## src/rtl/hall_call_dispatcher.sv

```systemverilog
`default_nettype none
// ============================================================================
// Module      : hall_call_dispatcher
// Description : Two-car hall-call scheduler for a 4-floor elevator system.
//               It latches hall up/down presses into six call slots and
//               assigns each pending call to the car with the lowest
//               position/direction cost. Each car sees only its own calls.
//               A call clears when either car serves it. An assigned call
//               that waits AGE_LIMIT cycles moves to the other car.
// Ports       : clk                    - clock, rising edge
//               reset_n                - synchronous reset, active HIGH
//               hall_up[2:0]           - up presses, floors 1..3
//               hall_down[2:0]         - down presses, floors 2..4
//               carN_position[2:0]     - half-floor position (0 = floor 1)
//               carN_open              - door open
//               carN_direction[1:0]    - 00 stop, 01 up, 10 down
//               carN_up/carN_down[2:0] - calls assigned to car N
//               pending_up/down[2:0]   - hall lamps (slot not idle)
// Revision    : 1.0 - initial release
// ============================================================================
module hall_call_dispatcher #(
    parameter int AGE_LIMIT = 63
) (
    input  logic       clk,
    input  logic       reset_n,
    input  logic [2:0] hall_up,
    input  logic [2:0] hall_down,
    input  logic [2:0] car0_position,
    input  logic [2:0] car1_position,
    input  logic       car0_open,
    input  logic       car1_open,
    input  logic [1:0] car0_direction,
    input  logic [1:0] car1_direction,
    output logic [2:0] car0_up,
    output logic [2:0] car1_up,
    output logic [2:0] car0_down,
    output logic [2:0] car1_down,
    output logic [2:0] pending_up,
    output logic [2:0] pending_down
);

    typedef enum logic [1:0] {
        S_IDLE = 2'd0,
        S_PEND = 2'd1,
        S_AS0  = 2'd2,
        S_AS1  = 2'd3
    } slot_state_t;

    localparam logic [5:0] c_AGE_LIMIT = 6'(AGE_LIMIT);

    // Slots 0..2 are up[0..2], slots 3..5 are down[0..2].
    logic [5:0] w_press;
    logic [5:0] w_as0;
    logic [5:0] w_as1;
    logic [5:0] w_busy;

    assign w_press = {hall_down, hall_up};

    // The cost is {away, |pos - tgt|}. Bit 3 adds the +8 penalty for a car
    // that moves away from the target.
    function automatic logic [3:0] f_cost(input logic [2:0] pos,
                                          input logic [1:0] dir,
                                          input logic [2:0] tgt);
        logic [2:0] diff;
        logic       away;
        diff = (pos >= tgt) ? (pos - tgt) : (tgt - pos);
        away = ((dir == 2'b01) && (tgt < pos)) || ((dir == 2'b10) && (tgt > pos));
        return {away, diff};
    endfunction

    function automatic logic f_serves(input logic [2:0] pos,
                                      input logic       open,
                                      input logic [1:0] dir,
                                      input logic [2:0] tgt,
                                      input logic [1:0] cdir);
        return (pos == tgt) && open && ((dir == 2'b00) || (dir == cdir));
    endfunction

    for (genvar s = 0; s < 6; s++) begin : g_slot
        localparam logic [2:0] c_TGT  = (s < 3) ? 3'(2 * s) : 3'(2 * s - 4);
        localparam logic [1:0] c_CDIR = (s < 3) ? 2'b01 : 2'b10;

        slot_state_t r_state;
        slot_state_t w_state_nxt;
        logic [5:0]  r_age;
        logic [5:0]  w_age_nxt;
        logic        w_serve;
        logic [3:0]  w_cost0;
        logic [3:0]  w_cost1;

        assign w_serve = f_serves(car0_position, car0_open, car0_direction, c_TGT, c_CDIR)
                       | f_serves(car1_position, car1_open, car1_direction, c_TGT, c_CDIR);
        assign w_cost0 = f_cost(car0_position, car0_direction, c_TGT);
        assign w_cost1 = f_cost(car1_position, car1_direction, c_TGT);

        always_ff @(posedge clk) begin
            if (reset_n) begin
                r_state <= S_IDLE;
                r_age   <= '0;
            end else begin
                r_state <= w_state_nxt;
                r_age   <= w_age_nxt;
            end
        end

        // A serve takes priority over everything else. It clears the slot
        // even when the serving car is not the assigned one.
        always_comb begin
            w_state_nxt = r_state;
            w_age_nxt   = r_age;
            if (w_serve) begin
                w_state_nxt = S_IDLE;
                w_age_nxt   = '0;
            end else begin
                case (r_state)
                    S_IDLE: begin
                        if (w_press[s]) w_state_nxt = S_PEND;
                    end
                    S_PEND: begin
                        w_state_nxt = (w_cost0 <= w_cost1) ? S_AS0 : S_AS1;
                        w_age_nxt   = '0;
                    end
                    S_AS0: begin
                        if (r_age == c_AGE_LIMIT) begin
                            w_state_nxt = S_AS1;
                            w_age_nxt   = '0;
                        end else begin
                            w_age_nxt = r_age + 6'd1;
                        end
                    end
                    S_AS1: begin
                        if (r_age == c_AGE_LIMIT) begin
                            w_state_nxt = S_AS0;
                            w_age_nxt   = '0;
                        end else begin
                            w_age_nxt = r_age + 6'd1;
                        end
                    end
                    default: begin
                        w_state_nxt = S_IDLE;
                        w_age_nxt   = '0;
                    end
                endcase
            end
        end

        assign w_as0[s]  = (r_state == S_AS0);
        assign w_as1[s]  = (r_state == S_AS1);
        assign w_busy[s] = (r_state != S_IDLE);
    end

    assign car0_up      = w_as0[2:0];
    assign car0_down    = w_as0[5:3];
    assign car1_up      = w_as1[2:0];
    assign car1_down    = w_as1[5:3];
    assign pending_up   = w_busy[2:0];
    assign pending_down = w_busy[5:3];

endmodule
`default_nettype wire

```

## config.mk

```make
export PLATFORM = ihp-sg13g2
export DESIGN_NAME = hall_call_dispatcher
export DESIGN_NICKNAME = d
export VERILOG_FILES = /design/src/rtl/hall_call_dispatcher.sv
export SDC_FILE = /design/constraint.sdc
export NUM_CORES = 1
export LEC_CHECK = 0
export BUFFER_PORTS_ARGS = -buffer_cell sg13g2_buf_4
export CORE_UTILIZATION = 54
export CTS_BUF_LIST = sg13g2_buf_4
export DETAILED_ROUTE_END_ITERATION = 10
export PLACE_DENSITY = 0.88
export REMOVE_ABC_BUFFERS = 1
export SLEW_MARGIN = 20
export SYNTH_ARGS = -nofsm -noshare
export SYNTH_HDL_FRONTEND = slang
export SYNTH_SLANG_ARGS = --single-unit
```

## constraint.sdc

```tcl
create_clock -name clk -period 0.91 [get_ports clk]
set_input_delay 0.1365 -clock clk [delete_from_list [all_inputs] [get_ports clk]]
set_output_delay 0.1365 -clock clk [all_outputs]
set_load 0.01 [all_outputs]
```

==> metrics.yaml, run 1 <==
place.gp.congestion: 0.480
hold_class: "input pin to flop"
grt_pass1_vias: 3106
utilization: 0.758
dp.cells: 539
synth_area_sq_um: 5460
cts_tree: "done"
hold_violations: 0
synth_top_area_share: 0.431
min_to: "g_slot[2].r_state[0]$_SDFFE_PP0P_"
ff2ff_setup_slack_ns: -0.06
cpMaxStageDelayCell: "dfrbpq_2"
synth_warnings: 1
pre_cts_slack_ns: -0.206
cp_top_family: "simple AND/OR/NAND/NOR gates"
violations: "setup timing"
antenna_found_initial: 0
initial_utilization: 0.556
register_area_sq_um: 2370
finalSetupViolations: 9
cp.required_ns: 1.00
period_minus_slack_ns: 0.974
first_pass_iters: 4
path_max_fanout: 2
status: "complete, but fails checks"
die_w_um: 136
grt_pass1_wl_um: 18400
area_growth_pct: 36.3
cts_buffers: 9
cts_root_buf: "buf_4"
ys_seq_area_frac: 0.431
yosysTopAreaCell: "dfrbpq_1"
antenna_left: 0
synth_area_leaders: "dfrbpq_1 (43%), nor2_1 (7.4%), a22oi_1 (5.2%), xnor2_1 (4.5%), a21oi_1 (4.3%)"
endpoint_kind: "flop"
fill_cells: 445
worst_path_largest_cell_delay_ns: 0.19
grt.total_usage: 0.0880
die-area_sq_um: 18400
rr_worst_depth: 6
drv_fanout: 0
cap_violations: 0
core-area_sq_um: 9810
clock.fmax_ghz: 1.03
route.detailed.drc: 0
taps: 0
ir_worst_vdd_uv: 5110
dieHeight_um: 136
layoutNonFillerInstCount: 571
place_hpwl_um: 8460
vias: 3178
viasPerCell: 5.57
ys_ff_latch: 48
portBuffers: 37
rsz0062_at_grt: "yes"
hold_depth: 3
fin_worst_skew_ns: 0.00416
cp.buffers_inverters: 0
maxSlewViolCount: 0
fin_ws_ns: -0.0637
worst_pin_slew_ns: 0.198
avgSynthCellArea_sq_um: 14.6
synth_cell_types: 32
r2r-end: "g_slot[3].r_state[0]$_SDFFE_PP0P_"
cp_cell_sequence: "nand3_1 -> nor2_2 -> and2_1 -> nand2_2 -> xnor2_1 -> a221oi_1"
drive_gt1_frac: 0.196
routed_wl_um: 11400
layout.nets: 593
clockBufferDepth: 2
post_drt_wl_per_cell_um: 20.0
path_clk_slew_ns: 0.05
antenna_cells: 0
total_power_mw: 4.81
top_level_ports: 38
timing.hold.ws_ns: 0.139
period_share: 1.07
cp-start-kind: "flop"
drtIter0Drc: 272
worstPathArrival_ns: 1.07
maxSlewHeadroom: 0.921
grt_max_degree: 9
multi_input_area_sq_um: 2890
htree_levels: 3
r2r-start: "g_slot[3].r_age[2]$_SDFFE_PP0P_"
cts_hold_buf: 0
crit_type: "flop to flop"
synth_cells: 374
cts_sinks: 48
grt.overflow.total: 0
insertion_delay_ns: 0.24
p_leak_nw: 195
power_density_nw_per_um2: 647
rows: 26
worstHoldStart: "hall_up[2]"
[sequential cells by signal (all words and copies together), names as in the netlist]
| name | flops |
|---|---|
| g_slot.r_age | 36 |
| g_slot.r_state | 12 |
[stage by stage]
| step | TNS (ns) | instance area [sq um] |
|---|---|---|
| detailed placement | -5.32 | 6910 |
| CTS | -0.148 | 7240 |
| floorplan | -0.163 | 5600 |
| global placement | -4.50 | 6910 |
| global route | -1.28 | 7440 |
| finish | -0.172 | 7440 |
[power by group]
part | switching, mW | internal, mW
registers | 0.0642 | 2.98
clock network | 0.453 | 0.364
logic | 0.479 | 0.470
total | 0.996 | 3.82
[repair_timing]
action	CTS	global route
setup buffers	15	17
pin swaps	23	28
setup endpoints to repair	15	32
resized for setup	23	38
[worst reg2reg max path, stage by stage (launching register included)]
cell	delay [ns]
dfrbpq_2	0.19
nand3_1	0.11
nor2_2	0.08
and2_1	0.13
nand2_2	0.07
xnor2_1	0.11
a221oi_1	0.15
[cells in the mapped netlist]
cell,n
a21o_1,1
a21oi_1,26
a21oi_2,1
a221oi_1,6
a22oi_1,26
and2_1,11
and3_1,1
and4_1,1
buf_1,10
buf_16,1
buf_2,4
buf_8,2
dfrbpq_1,48
inv_1,18
inv_2,1
mux2_1,1
nand2_1,23
nand2b_1,10
nand3_1,18
nand3b_1,8
nand4_1,5
nor2_1,56
nor2_2,1
nor2b_1,24
nor3_1,8
nor4_1,3
o21ai_1,24
or2_1,4
or3_1,4
tiehi,1
xnor2_1,17
xor2_1,10
[layout make-up]
class	instances	area share
multi-input cells	289	0.388
flip-flops and latches	48	0.319
repair buffers	158	0.214
tie cells	48	0.0468
clock buffers	9	0.0176
inverters	19	0.0144
[kinds of logic (layout without fill, tap and decap cells)]
| group | Yosys count | in the layout | share of synthesized area |
|---|---|---|---|
| buf+inv | 36 | 186 | 0.0562 |
| simple gates | 177 | 177 | 0.281 |
| compound gates | 84 | 84 | 0.156 |
| xor+xnor | 27 | 27 | 0.0718 |
| other cells | 1 | 48 | 0.00133 |
| flops | 48 | 48 | 0.431 |
| mux | 1 | 1 | 0.00333 |
[metal layers]
layer	vias to the layer above	routed length (um)	track usage
Metal1	1674	-	-
Metal2	1387	6300	0.244
Metal3	117	4400	0.120
Metal4	0	721	0.00283
Metal5	-	0	0
[how the worst max path moves through the flow]
stage | from | to | slack (ns) | cells past startpoint
after floorplan | g_slot[0].r_age[0]$_SDFFE_PP0P_ | g_slot[0].r_state[0]$_SDFFE_PP0P_ | -0.06 | 6
after global placement | car0_position[2] | g_slot[3].r_state[0]$_SDFFE_PP0P_ | -0.15 | 8
after detailed placement | car1_position[1] | g_slot[1].r_state[0]$_SDFFE_PP0P_ | -0.21 | 8
after CTS | g_slot[3].r_age[0]$_SDFFE_PP0P_ | g_slot[3].r_state[0]$_SDFFE_PP0P_ | -0.04 | 6
after global routing | g_slot[5].r_age[2]$_SDFFE_PP0P_ | g_slot[5].r_state[0]$_SDFFE_PP0P_ | -0.15 | 6
final | g_slot[3].r_age[2]$_SDFFE_PP0P_ | g_slot[3].r_state[0]$_SDFFE_PP0P_ | -0.06 | 6
[cells in the final DEF (no fill, tap or decap), types with 9 or more instances in the layout]
master,count
nand2b_1,10
buf_4,48
buf_2,18
nor2_1,48
a22oi_1,26
xor2_1,10
a21oi_1,25
dfrbpq_2,11
o21ai_1,24
and2_1,11
dfrbpq_1,37
xnor2_1,17
nor2_2,9
nor2b_1,17
nand3_1,18
tiehi,48
buf_1,93
nand2_1,18
inv_1,17
No activity file was read; power rests on OpenSTA's default activity.
==> inputs of run 2 (changes only) <==
--- a/config.mk
+++ b/config.mk
@@ -9,6 +9,7 @@
 export CORE_UTILIZATION = 54
 export CTS_BUF_LIST = sg13g2_buf_4
 export DETAILED_ROUTE_END_ITERATION = 10
+export GPL_TIMING_DRIVEN = 0
 export PLACE_DENSITY = 0.88
 export REMOVE_ABC_BUFFERS = 1
 export SLEW_MARGIN = 20
==> run 2 against run 1 <==
Against the previous run: via count is 1.7% lower; clock skew is 0.0012 ns higher; routed wire length is 0.68% lower; critical path depth unchanged; core utilization fell by 0.33 points; first-iteration DRC count rose by 1.8%; highest routed layer is now Metal5; register-to-register slack got worse by 0.03 ns; the flow still finishes with violations (setup timing); maximum frequency down 3.3%; critical path type unchanged; cell count is 4.9% lower; worst setup slack got worse by 0.034 ns; sequential share of layout area increased by 0.58 points; global-route usage shrank 0.13 points; largest cell class unchanged.
==> metrics.yaml, run 2 (synthesized netlist as in run 1, its figures left out) <==
post_drt_wl_per_cell_um: 20.9  # +4.4%
top_regs: "g_slot.r_age: 36 flops, g_slot.r_state: 12 flops"
path_clk_slew_ns: 0.05  # about the same
grt_pass1_wl_um: 18100  # -1.5%
cap_violations: 0  # unchanged
p_leak_nw: 203  # +4.4%
period_minus_slack_ns: 1.01  # +0.0337 ns
viasPerCell: 5.75  # +3.4%
grt.overflow.total: 0  # unchanged
multi_input_area_sq_um: 2900  # +0.50%
hold_violations: 0  # unchanged
period_share: 1.11  # +0.0370
drtIter0Drc: 277  # +1.8%
place_hpwl_um: 7360  # -13%
place.gp.congestion: 0.479  # -0.33%
cp.required_ns: 0.98  # -0.02 ns
maxSlewViolCount: 0  # unchanged
vias: 3124  # -1.7%
dpl-instance-area_sq_um: 6280  # -9.1%
htree_levels: 3  # unchanged
fin_area_sq_um: 7410  # -0.44%
fin_worst_skew_ns: 0.00532  # +0.00116 ns
initial_utilization: 0.556  # unchanged
worst_pin_slew_ns: 0.241  # +0.0421 ns
register_area_sq_um: 2400  # +1.4%
portBuffers: 37  # unchanged
first_pass_iters: 5  # +1
cp-start-kind: "flop"
taps: 0  # unchanged
cts_buffers: 9  # unchanged
total_power_mw: 4.82  # about the same
drive_gt1_frac: 0.247  # +0.0506
largest_register: "g_slot.r_age"
antenna_left: 0  # unchanged
final_cell_mix: "buf_1 (69), tiehi (48), nor2_1 (45), buf_4 (45), dfrbpq_2 (29)"
status: "complete, but fails checks"
pre_cts_slack_ns: -0.591  # -0.385 ns
antenna_cells: 0  # unchanged
cts_root_buf: "buf_4"
rows: 26  # unchanged
core-area_sq_um: 9810  # unchanged
crit_type: "flop to flop"
endpoint_kind: "flop"
routed_wl_um: 11300  # -0.68%
layout_commonest_cell: "buf_1"
clock.fmax_ghz: 0.993  # -3.3%
fill_cells: 436  # -2.0%
drv_fanout: 0  # unchanged
dieHeight_um: 136  # unchanged
route.detailed.drc: 0  # unchanged
fin_ws_ns: -0.0974  # -0.0337 ns
top_level_ports: 38  # unchanged
hold_class: "input pin to flop"
insertion_delay_ns: 0.23  # about the same
ir_worst_vdd_uv: 22500  # +340%
largest_reg_flops: 36  # unchanged
power_density_nw_per_um2: 650  # +0.52%
timing.hold.ws_ns: 0.142  # +0.00263 ns
die_w_um: 136  # unchanged
worstPathArrival_ns: 1.08  # about the same
finalSetupViolations: 9  # unchanged
ff2ff_setup_slack_ns: -0.1  # -0.03 ns
grt_pass1_vias: 3024  # -2.6%
cts_tree: "done"
maxSlewHeadroom: 0.904  # -0.0168
rsz0062_at_grt: "yes"
violations: "setup timing"
fin_tns_setup_ns: -0.398  # -0.227 ns
layout.nets: 565  # -4.7%
grt_max_degree: 9  # unchanged
area_growth_pct: 35.7
die-area_sq_um: 18400  # unchanged
cts_sinks: 48  # unchanged
grt.total_usage: 0.0867  # -0.00129
clockBufferDepth: 2  # unchanged
cts_hold_buf: 0  # unchanged
antenna_found_initial: 0  # unchanged
path_max_fanout: 2  # unchanged
[run 2: cell count changes in the layout (fill, tap and decap cells not counted), sizes merged]
cell / before / now
buf: 167 / 139
[run 2: final cells by class]
| type | count | share of cell area |
|---|---|---|
| repair buffers | 130 | 0.204 |
| inverters | 19 | 0.0147 |
| flip-flops and latches | 48 | 0.325 |
| multi-input cells | 289 | 0.392 |
| tie cells | 48 | 0.0470 |
| clock buffers | 9 | 0.0176 |
[run 2: final timing paths]
path                                                       from                           endpoint  cells after the start
worst max-delay path            g_slot[0].r_age[0]$_SDFFE_PP0P_  g_slot[0].r_state[0]$_SDFFE_PP0P_                      6
worst max register to register  g_slot[0].r_age[0]$_SDFFE_PP0P_  g_slot[0].r_state[0]$_SDFFE_PP0P_                      6
worst min register to register  g_slot[4].r_age[5]$_SDFFE_PP0P_    g_slot[4].r_age[5]$_SDFFE_PP0P_                      2
worst min-delay path                               hall_down[2]  g_slot[5].r_state[0]$_SDFFE_PP0P_                      3
[run 2: report_power, final]
part / switching, mW / total (mW) / internal [mW]
clock: 0.441 / 0.805 / 0.364
combinational: 0.477 / 0.948 / 0.471
sequential: 0.0679 / 3.06 / 3.00
total: 0.986 / 4.82 / 3.83
[run 2: critical path, cell delays in order, from the launching register on]
cell	delay, ns
dfrbpq_2	0.19
nand3_1	0.12
nor2_2	0.07
and2_2	0.12
nand2_2	0.05
xor2_1	0.11
a221oi_1	0.19
[run 2: stage by stage]
stage / util / cells
after floorplan: - / 404
after global placement: 0.625 / 441
after detailed placement: 0.640 / 461
after CTS: 0.732 / 531
after global routing: 0.755 / 543
final: 0.755 / 543
[run 2: layer usage]
metal | track usage | part of all wire | wire (um) | vias up
Metal4 | 0.00283 | 0.074 | 843 | 7
Metal1 | - | - | - | 1617
Metal5 | 0 | 0.0046 | 52 | -
Metal2 | 0.239 | 0.54 | 6130 | 1339
Metal3 | 0.119 | 0.38 | 4310 | 161
[run 2: what timing repair did]
item                                    CTS  global route
endpoints found under the setup margin   58            52
gates resized for setup                  72            41
hold endpoints to repair                  0             0
pin swaps                                47            27
setup buffers                            66            19
